File: src/rtl/wb_cache_stage.sv
`default_nettype none
// ============================================================================
// Module   : wb_cache_stage
// Purpose  : MEM/WB stage with write-back, write-allocate direct-mapped data
//            cache, word-serial refill/evict port and WB bubble/flush hold.
//            Define CACHE_STATS_EN to build the hit_cnt/miss_cnt counters.
// Revision : 1.0  initial release
// ============================================================================
module wb_cache_stage #(
    parameter int LINE_ADDR_LEN = 3,
    parameter int SET_ADDR_LEN  = 3,
    parameter int TAG_ADDR_LEN  = 10
) (
    input  logic        clk,
    input  logic        rst,
    input  logic        bubbleW,
    input  logic        flushW,
    input  logic        wb_select,
    input  logic [2:0]  load_type,
    input  logic [3:0]  write_en,
    input  logic [31:0] addr,
    input  logic [31:0] wr_data,
    output logic [31:0] data_WB,
    output logic        miss,
    output logic        ref_signal,
    output logic        mem_req,
    output logic        mem_we,
    output logic [31:0] mem_addr,
    output logic [31:0] mem_wdata,
    input  logic [31:0] mem_rdata,
    input  logic        mem_ack,
    output logic [31:0] hit_cnt,
    output logic [31:0] miss_cnt
);

    localparam int C_WORDS = 1 << LINE_ADDR_LEN;
    localparam int C_SETS  = 1 << SET_ADDR_LEN;
    localparam int C_ABITS = 2 + LINE_ADDR_LEN + SET_ADDR_LEN + TAG_ADDR_LEN;
    localparam logic [LINE_ADDR_LEN-1:0] C_BEAT_ONE  = LINE_ADDR_LEN'(1);
    localparam logic [LINE_ADDR_LEN-1:0] C_BEAT_LAST = '1;

    typedef enum logic [1:0] {
        S_IDLE   = 2'd0,
        S_EVICT  = 2'd1,
        S_REFILL = 2'd2
    } state_t;

    state_t                    r_state;
    logic [LINE_ADDR_LEN-1:0]  r_beat;
    logic [SET_ADDR_LEN-1:0]   r_idx;
    logic [TAG_ADDR_LEN-1:0]   r_ntag;
    logic [C_SETS-1:0]         r_valid;
    logic [C_SETS-1:0]         r_dirty;
    logic [TAG_ADDR_LEN-1:0]   r_tag  [C_SETS];
    logic [31:0]               r_data [C_SETS*C_WORDS];

    logic        r_bubble, r_flush, r_wbsel_old;
    logic [31:0] r_addr_old, r_dwb_old, r_lword;
    logic [2:0]  r_ltype;
    logic [1:0]  r_lsb;

    logic                      w_store, w_access, w_hit, w_done, w_start, w_last;
    logic [SET_ADDR_LEN-1:0]   w_index;
    logic [TAG_ADDR_LEN-1:0]   w_tag, w_mtag;
    logic [LINE_ADDR_LEN-1:0]  w_off;
    logic [3:0]                w_bmask;
    logic [31:0]               w_sdata, w_ext;
    logic [7:0]                w_byte;
    logic [15:0]               w_half;

    assign w_store  = |write_en;
    assign w_access = wb_select | w_store;
    assign w_index  = addr[2+LINE_ADDR_LEN +: SET_ADDR_LEN];
    assign w_tag    = addr[2+LINE_ADDR_LEN+SET_ADDR_LEN +: TAG_ADDR_LEN];
    assign w_off    = addr[2 +: LINE_ADDR_LEN];
    assign w_hit    = r_valid[w_index] && (r_tag[w_index] == w_tag);
    assign w_done   = (r_state == S_IDLE) && w_access && w_hit && !rst;
    assign w_start  = (r_state == S_IDLE) && w_access && !w_hit;
    assign w_last   = (r_beat == C_BEAT_LAST);
    assign w_bmask  = 4'(write_en << addr[1:0]);
    assign w_sdata  = wr_data << {addr[1:0], 3'b000};

    assign miss       = w_access && !(w_hit && (r_state == S_IDLE));
    assign ref_signal = w_done;
    assign mem_req    = (r_state != S_IDLE);
    assign mem_we     = (r_state == S_EVICT);
    assign w_mtag     = (r_state == S_EVICT) ? r_tag[r_idx] : r_ntag;
    assign mem_addr   = 32'({w_mtag, r_idx, r_beat, 2'b00});
    assign mem_wdata  = r_data[{r_idx, r_beat}];

    // Address bits above the cached space take no part in the lookup.
    generate
        if (C_ABITS < 32) begin : g_addr_hi
            logic w_unused_addr_hi;
            assign w_unused_addr_hi = ^addr[31:C_ABITS];
        end
    endgenerate

    always_ff @(posedge clk) begin
        if (rst) begin
            r_state <= S_IDLE;
            r_beat  <= '0;
            r_idx   <= '0;
            r_ntag  <= '0;
            r_valid <= '0;
            r_dirty <= '0;
        end else begin
            case (r_state)
                S_IDLE: begin
                    if (w_start) begin
                        r_idx   <= w_index;
                        r_ntag  <= w_tag;
                        r_beat  <= '0;
                        r_state <= (r_valid[w_index] && r_dirty[w_index]) ? S_EVICT : S_REFILL;
                    end else if (w_done && w_store) begin
                        r_dirty[w_index] <= 1'b1;
                    end
                end
                S_EVICT: begin
                    if (mem_ack) begin
                        r_beat <= r_beat + C_BEAT_ONE;
                        if (w_last) r_state <= S_REFILL;
                    end
                end
                S_REFILL: begin
                    if (mem_ack) begin
                        r_beat <= r_beat + C_BEAT_ONE;
                        if (w_last) begin
                            r_tag[r_idx]   <= r_ntag;
                            r_valid[r_idx] <= 1'b1;
                            r_dirty[r_idx] <= 1'b0;
                            r_state        <= S_IDLE;
                        end
                    end
                end
                default: r_state <= S_IDLE;
            endcase
        end
    end

    always_ff @(posedge clk) begin
        if (!rst) begin
            if ((r_state == S_REFILL) && mem_ack) begin
                r_data[{r_idx, r_beat}] <= mem_rdata;
            end else if (w_done && w_store) begin
                for (int b = 0; b < 4; b++) begin
                    if (w_bmask[b]) r_data[{w_index, w_off}][8*b +: 8] <= w_sdata[8*b +: 8];
                end
            end
        end
    end

    // A store that also asserts wb_select writes back the address path.
    always_ff @(posedge clk) begin
        if (rst) begin
            r_bubble    <= 1'b0;
            r_flush     <= 1'b0;
            r_wbsel_old <= 1'b0;
            r_addr_old  <= '0;
            r_dwb_old   <= '0;
            r_lword     <= '0;
            r_ltype     <= '0;
            r_lsb       <= '0;
        end else begin
            r_bubble    <= bubbleW;
            r_flush     <= flushW;
            r_wbsel_old <= wb_select & ~w_store;
            r_addr_old  <= addr;
            r_dwb_old   <= data_WB;
            r_lword     <= r_data[{w_index, w_off}];
            r_ltype     <= load_type;
            r_lsb       <= addr[1:0];
        end
    end

    assign w_byte = 8'(r_lword >> {r_lsb, 3'b000});
    assign w_half = 16'(r_lword >> {r_lsb[1], 4'b0000});

    always_comb begin
        w_ext = '0;
        case (r_ltype)
            3'd1:    w_ext = {{24{w_byte[7]}}, w_byte};
            3'd2:    w_ext = {{16{w_half[15]}}, w_half};
            3'd3:    w_ext = r_lword;
            3'd4:    w_ext = {24'd0, w_byte};
            3'd5:    w_ext = {16'd0, w_half};
            default: w_ext = '0;
        endcase
    end

    assign data_WB = r_bubble    ? r_dwb_old :
                     r_flush     ? 32'd0     :
                     r_wbsel_old ? w_ext     : r_addr_old;

`ifdef CACHE_STATS_EN
    logic        r_was_miss;
    logic [31:0] r_hit_cnt, r_miss_cnt;

    // The hit that completes a refilled access is not counted as a hit.
    always_ff @(posedge clk) begin
        if (rst) begin
            r_was_miss <= 1'b0;
            r_hit_cnt  <= '0;
            r_miss_cnt <= '0;
        end else if (w_start) begin
            r_was_miss <= 1'b1;
            r_miss_cnt <= r_miss_cnt + 32'd1;
        end else if (w_done) begin
            r_was_miss <= 1'b0;
            if (!r_was_miss) r_hit_cnt <= r_hit_cnt + 32'd1;
        end
    end

    assign hit_cnt  = r_hit_cnt;
    assign miss_cnt = r_miss_cnt;
`else
    assign hit_cnt  = '0;
    assign miss_cnt = '0;
`endif

endmodule
`default_nettype wire

File: config.mk
export PLATFORM = asap7
export DESIGN_NAME = wb_cache_stage
export DESIGN_NICKNAME = d
export VERILOG_FILES = /design/src/rtl/wb_cache_stage.sv
export SDC_FILE = /design/constraint.sdc
export NUM_CORES = 2
export LEC_CHECK = 0
export BUFFER_PORTS_ARGS = -buffer_cell BUFx2_ASAP7_75t_R
export CORE_AREA = 1 1 54.1 59.6
export CORNER = BC
export DETAILED_ROUTE_END_ITERATION = 8
export DIE_AREA = 0 0 55.1 60.6
export HOLD_SLACK_MARGIN = 2.0
export PLACE_DENSITY = 0.84
export REMOVE_ABC_BUFFERS = 1
export SYNTH_ARGS = -nofsm -noshare
export SYNTH_HDL_FRONTEND = slang
export SYNTH_SLANG_ARGS = --single-unit
File: constraint.sdc
# times in ps, capacitances in fF
create_clock -name clk -period 1150 [get_ports clk]
set_input_delay 172.5 -clock clk [delete_from_list [all_inputs] [get_ports clk]]
set_output_delay 172.5 -clock clk [all_outputs]
set_load 5 [all_outputs]
# ---- Word level (Yosys, flattened, before mapping)
# Memories as Yosys holds them, arrays and structs flattened. A register that Yosys moved wholly into a read port is not among the register bits.
# Index checks and enable logic that the tools add are counted.
# W data, S select, Z words.
dict set report word_totals {
  register_bits 106
  ramBits 2128
  inputBits 109
  out_inout_bits 164
  elab_cells 136
  n_memories 2
}
# memory depth word_bits read_ports rd_clocked_by_memory_dff wr line_no
set memory_table {}
lappend memory_table {r_data 64 32 2 1 1 55} ;# logic [31:0] r_data [C_SETS*C_WORDS];
lappend memory_table {r_tag 8 10 2 1 1 54} ;# logic [TAG_ADDR_LEN-1:0] r_tag [C_SETS];
dict set report op_classes {
  n_addsub 1
  n_lt_le_gt_ge 4
  n_eq_ne 17
  shifts 4
  mux 61
  bitwise 7
  reduce_logical 27
}
# op count
set ops {}
lappend ops {{$pmux W32 S5} 1}
lappend ops {{$mux W32} 4}
lappend ops {{$mux W1} 32}
lappend ops {{$mux W8} 4}
lappend ops {{$reduce_or A32 Y1} 1}
lappend ops {{$shl A32 B5 Y32} 1}
lappend ops {{$shr A32 B5 Y16} 1}
lappend ops {{$shr A32 B5 Y8} 1}
lappend ops {{$or A8 B8 Y8} 2}
lappend ops {{$pmux W8 S2} 1}
lappend ops {{$logic_and A1 B1 Y1} 12}
lappend ops {{$mux W2} 6}
lappend ops {{$mux W3} 4}
lappend ops {{$eq A10 B10 Y1} 1}
lappend ops {{$mux W10} 1}
lappend ops {{$reduce_and A5 Y1} 2}
lappend ops {{$eq A3 B3 Y1 const B} 3}
lappend ops {{$and A8 B8 Y8} 1}
lappend ops {{$lt A3 B4 Y1 const B} 2}
lappend ops {{$ne A2 B1 Y1 const B} 4}
lappend ops {{$ne A2 B2 Y1 const B} 4}
lappend ops {{$not A8 Y8} 1}
lappend ops {{$bmux W1 S3} 2}
lappend ops {{$demux W1 S3} 2}
lappend ops {{other kinds (21)} 28}

# ---- Depth between registers and ports, before layout
dict set report logic_depth {
  depth_word 12
  ltp_mapped 17
  mapped_depth_nobuf 10
}

# ---- Worst setup path after synthesis
# No wires, ideal clock.
dict set report synth_timing {
  path_type {input-to-output}
  startpoint {in addr[5]}
  endpoint {out ref_signal}
  t_arrival_ps 412.9
  required_ps 977.5
  slack_ps 564.6
  cell_stages 12
  n_path_buf 4
  cell_sequence {BUFx6f > BUFx4f > BUFx4f > OA211x2 > AOI211x1 > OR3x1 > AND3x1 > AND5x1 > BUFx3 > NAND2x1 > OR3x1 > INVx1}
}
dict set report synth_between {
  elab_chain_cells 5
  word_cells_on_any_way 7
  classes_between {eq/ne: 1; mux: 2; reduce/logical: 3; memory: 1}
}
# element line_no
set synth_rtl {}
lappend synth_rtl {{from (decl)} 21} ;# input logic [31:0] addr,
lappend synth_rtl {{$mem_v2 Z8 W10 / $bmux W1 S3 (equally long branches)} --}
lappend synth_rtl {{$eq A10 B10 Y1 / $mux W1 (equally long branches)} 76} ;# assign w_hit = r_valid[w_index] && (r_tag[w_index] == w_tag);
lappend synth_rtl {{$logic_and A1 B1 Y1 (*)} 76}
lappend synth_rtl {{$logic_and A1 B1 Y1 (*) (2 in a row)} 77} ;# assign w_done = (r_state == S_IDLE) && w_access && w_hit && !rst;
lappend synth_rtl {{to (decl)} 25} ;# output logic ref_signal,
# Mark *: on every way between the ends. The rest lies on a longest branch, timed or not. The select of a mux whose other input is x is not followed.

# ---- Worst setup path after layout
dict set report layout_timing {
  startpoint {in addr[6]}
  endpoint {mem r_data[44][22]}
}
dict set report layout_between {
  elab_chain_cells 12
  word_cells_on_any_way 28
  classes_between {eq/ne: 1; mux: 21; reduce/logical: 5; memory: 1}
}
# element line_no
set layout_rtl {}
lappend layout_rtl {{$mem_v2 Z8 W10 / $bmux W1 S3 (equally long branches)} --}
lappend layout_rtl {{$eq A10 B10 Y1 / $mux W1 (equally long branches)} 76}
lappend layout_rtl {{$logic_and A1 B1 Y1} 76}
lappend layout_rtl {{$logic_and A1 B1 Y1 (2 in a row)} 77}
lappend layout_rtl {{$logic_and A1 B1 Y1} 145} ;# end else if (w_done && w_store) begin
lappend layout_rtl {{$mux W1} 145}
lappend layout_rtl {{$mux W1} 143} ;# if ((r_state == S_REFILL) && mem_ack) begin
lappend layout_rtl {{$mux W1} 142} ;# if (!rst) begin
lappend layout_rtl {{$mux W1 (not written as such)} 147} ;# if (w_bmask[b]) r_data[{w_index, w_off}][8*b +: 8] <= w_sdata[8*b +: 8];
lappend layout_rtl {{$reduce_or A32 Y1 (no line)} --}
lappend layout_rtl {{$mux W32 (no line), or another cell as far along} --}
lappend layout_rtl {{to (decl)} 55}
# Parallel ways exist; a longest one is shown, timed or not. The select of a mux whose other input is x is not followed.

==> results.toml <==
[cts]
cts_setup_buffers = 0
path_clk_slew_ps = 19
htreeDepth = 3
cts_buffers = 119
clockRootBuffer = "BUFx16f"
cts.sinks = 2267
clk_latency_ps = 111
cts_tree = "done"
cts_resized = 0
clockBufferDepth = 4
cts_hold_buf = 0

[critical_path]
worstPathMaxFanout = 75
end_kind = "flip-flop"
cp.arrival_ps = 944
crit_required_ps = 1247
critPathKind = "in2reg"
reg2reg_slack_ps = 493
start_kind = "primary input"

[sta]
period_needed_ps = 847
fin_crit_sh = 0.737
hold_violations = 0
maxSlewViolCount = 361
worstMarginPinSlew_ps = 480
fin_tns_setup_ps = 0
setup_viol = 0
rsz0062_at_grt = "no"
max_freq_mhz = 1180
slew_headroom = -0.500
skew_ps = 15.3

[routing]
drt-wirelength-per-cell_um = 3.92
vias = 164000
drt_iter0_markers = 5204
drt.antenna.violating_nets = 0
dr_wl_m4_mm = 13.8
first_pass_iters = 6
routed_wl_mm = 65.5
viasPerCell = 9.82
wl_m2_mm = 17.1
wl_m3_mm = 29.6
drc = 0

[yosys]
ys_seq_elements = 2267
synth_top_area_cell = "DFFHQNx1"
synth_cell_types = 47
synthTopCellsByArea = "DFFHQNx1 33%, NAND2x1 15%, OA211x2 12%, OA21x2 11%, BUFx2 5.9%"
synth_comb_area_leader = "compound AO/OA/AOI/OAI gates"
synth_simple_gate_area_frac = 0.252
synth_adder_area_share = 0
ys_warn_count = 1
synth_xor_area_frac = 0.000559
ys_seq_area_frac = 0.329
avgSynthCellArea_um2 = 0.117
synth_area_um2 = 2010
synth_top_area_share = 0.329
synth_compound_area_frac = 0.322
syn_inst = 17100

[die]
io_pins = 273
start_util = 0.649
die-area_um2 = 3340
die_y_um = 60.6
core_area_um2 = 3090
core.rowCount = 216
chipWidth_um = 55.1

[grt]
grt_max_degree = 142
grt_util_m2 = 0.453
grt_use_m4 = 0.121
overflow = 0
grt.busiest_layer = "M2"
grt_usage = 0.222
use_m3 = 0.426
grt_pass1_wl_mm = 89.4
grt_pass1_vias = 134000

[finish]
layout-drive-gt1-share = 0.345
final_cell_mix = "3,473 x NAND2x1, 2,263 x DFFHQNx1, 2,162 x OA21x2, 2,030 x OA211x2, 1,434 x INVx1"
area_growth_pct = -0.100
fin_area_um2 = 2000
num_antenna_cells = 0
layout.nets = 16100
post-route-util = 0.648
final_common_cell = "NAND2x1"

[placed_design]
dpl_cell_area_um2 = 1930
portBuffers = 192
gp_congestion = 0.715
dp.final_hpwl_mm = 42.1

[outcome]
outcome = "finished with violations"
violations = "slew limit"

[hold_path]
hold_path.class = "reg2reg"

[power]
cellPowerDensity_nw_per_um2 = 3910
max-vdd-ir-drop_v = 0.00317
leakage_nw = 1460

[job]
cap_violations = 0
## power by group
group,switching [W],internal [W],total [W]
Clock,0.00115,0.00169,0.00284
Combinational,0.000858,0.000811,0.00167
Sequential,0.000134,0.00318,0.00332
Total,0.00214,0.00569,0.00783
## cells in the mapped netlist, drive strengths merged
library cell and number:
DFFHQN 2267, XOR2 4, OA211 2030, INV 1444, AND4 14, OR5 3, NAND3 2, OA22 5
XNOR2 3, BUF 1731, AOI221 1, AO221 7, NOR2 86, OR3 1018, AO211 3, AO33 97
AO32 17, OA222 1, AND5 2, AOI22 33, OA21 2162, AND2 409, OR2 53, NAND2 3544
TIELO 1, AND3 324, AO22 197, AOI21 194, OAI22 33, OAI21 194, NOR3 8, OR4 195
AO21 1005, AOI211 4
## cell type report
| type | instances | area (um2) |
|---|---|---|
| clock buffers | 181 | 64.4 |
| clock inverters | 35 | 3.86 |
| fillers | 16300 | 1090 |
| inverters | 1444 | 63.4 |
| multi-input cells | 11600 | 1150 |
| flip-flops and latches | 2267 | 661 |
| well taps | 650 | 19.0 |
| tie cells | 80 | 3.50 |
| repair buffers | 398 | 37.2 |
## worst paths after layout
check,from,endpoint,cells after the start
setup / recovery,addr[6],r_data[44][22],12
hold / removal,r_data[55][21],r_data[55][21],1
setup reg to reg,r_tag[1][4],r_data[44][22],11
hold reg to reg,r_data[55][21],r_data[55][21],1
## worst max-delay path, cell delays in order
cell	delay [ps]
BUFx2	31
INVx1	70
AND2x2	55
OA211x2	44
OR4x1	32
XOR2x2	22
OR5x1	68
OR4x1	108
AND2x4	55
BUFx6f	58
OR3x1	55
OA21x2	25
## kinds of logic after synthesis
group / after synthesis
AOI/OAI and AO/OA: 5983
and+or+nand+nor: 5658
buffers and inverters: 3175
DFF: 2267
xor gates and xnor gates: 7
other: 1
## registers in the layout, summed over array words and instances (netlist names), named ones only
name / cells
r_addr_old: 32
r_beat: 3
r_bubble: 1
r_data: 2048
r_dirty: 8
r_dwb_old: 32
r_flush: 1
r_idx: 3
r_ltype: 3
r_lword: 32
r_ntag: 10
r_state: 2
r_tag: 80
r_valid: 8
r_wbsel_old: 1
## per-layer routing
| layer | part of all wire | up-vias |
|---|---|---|
| M4 | 0.21 | 2404 |
| M6 | 0.0062 | 65 |
| M3 | 0.45 | 18100 |
| M7 | 0.0059 | - |
| M2 | 0.26 | 86900 |
| M1 | - | 56300 |
| M5 | 0.064 | 260 |
## metrics by stage
stage / std cells / hold WS (ps) / total power, W / setup slack (ps)
after floorplan: 15400 / 34.0 / 0.00518 / -13518
after global placement: 16500 / 34.8 / 0.00502 / 277
after detailed placement: 16500 / 35.0 / 0.00504 / 270
after CTS: 16700 / 35.3 / 0.00774 / 350
after global routing: 16700 / 36.2 / 0.00790 / 316
final: 16700 / 35.5 / 0.00783 / 303
No activity file was read; power rests on OpenSTA's default activity.
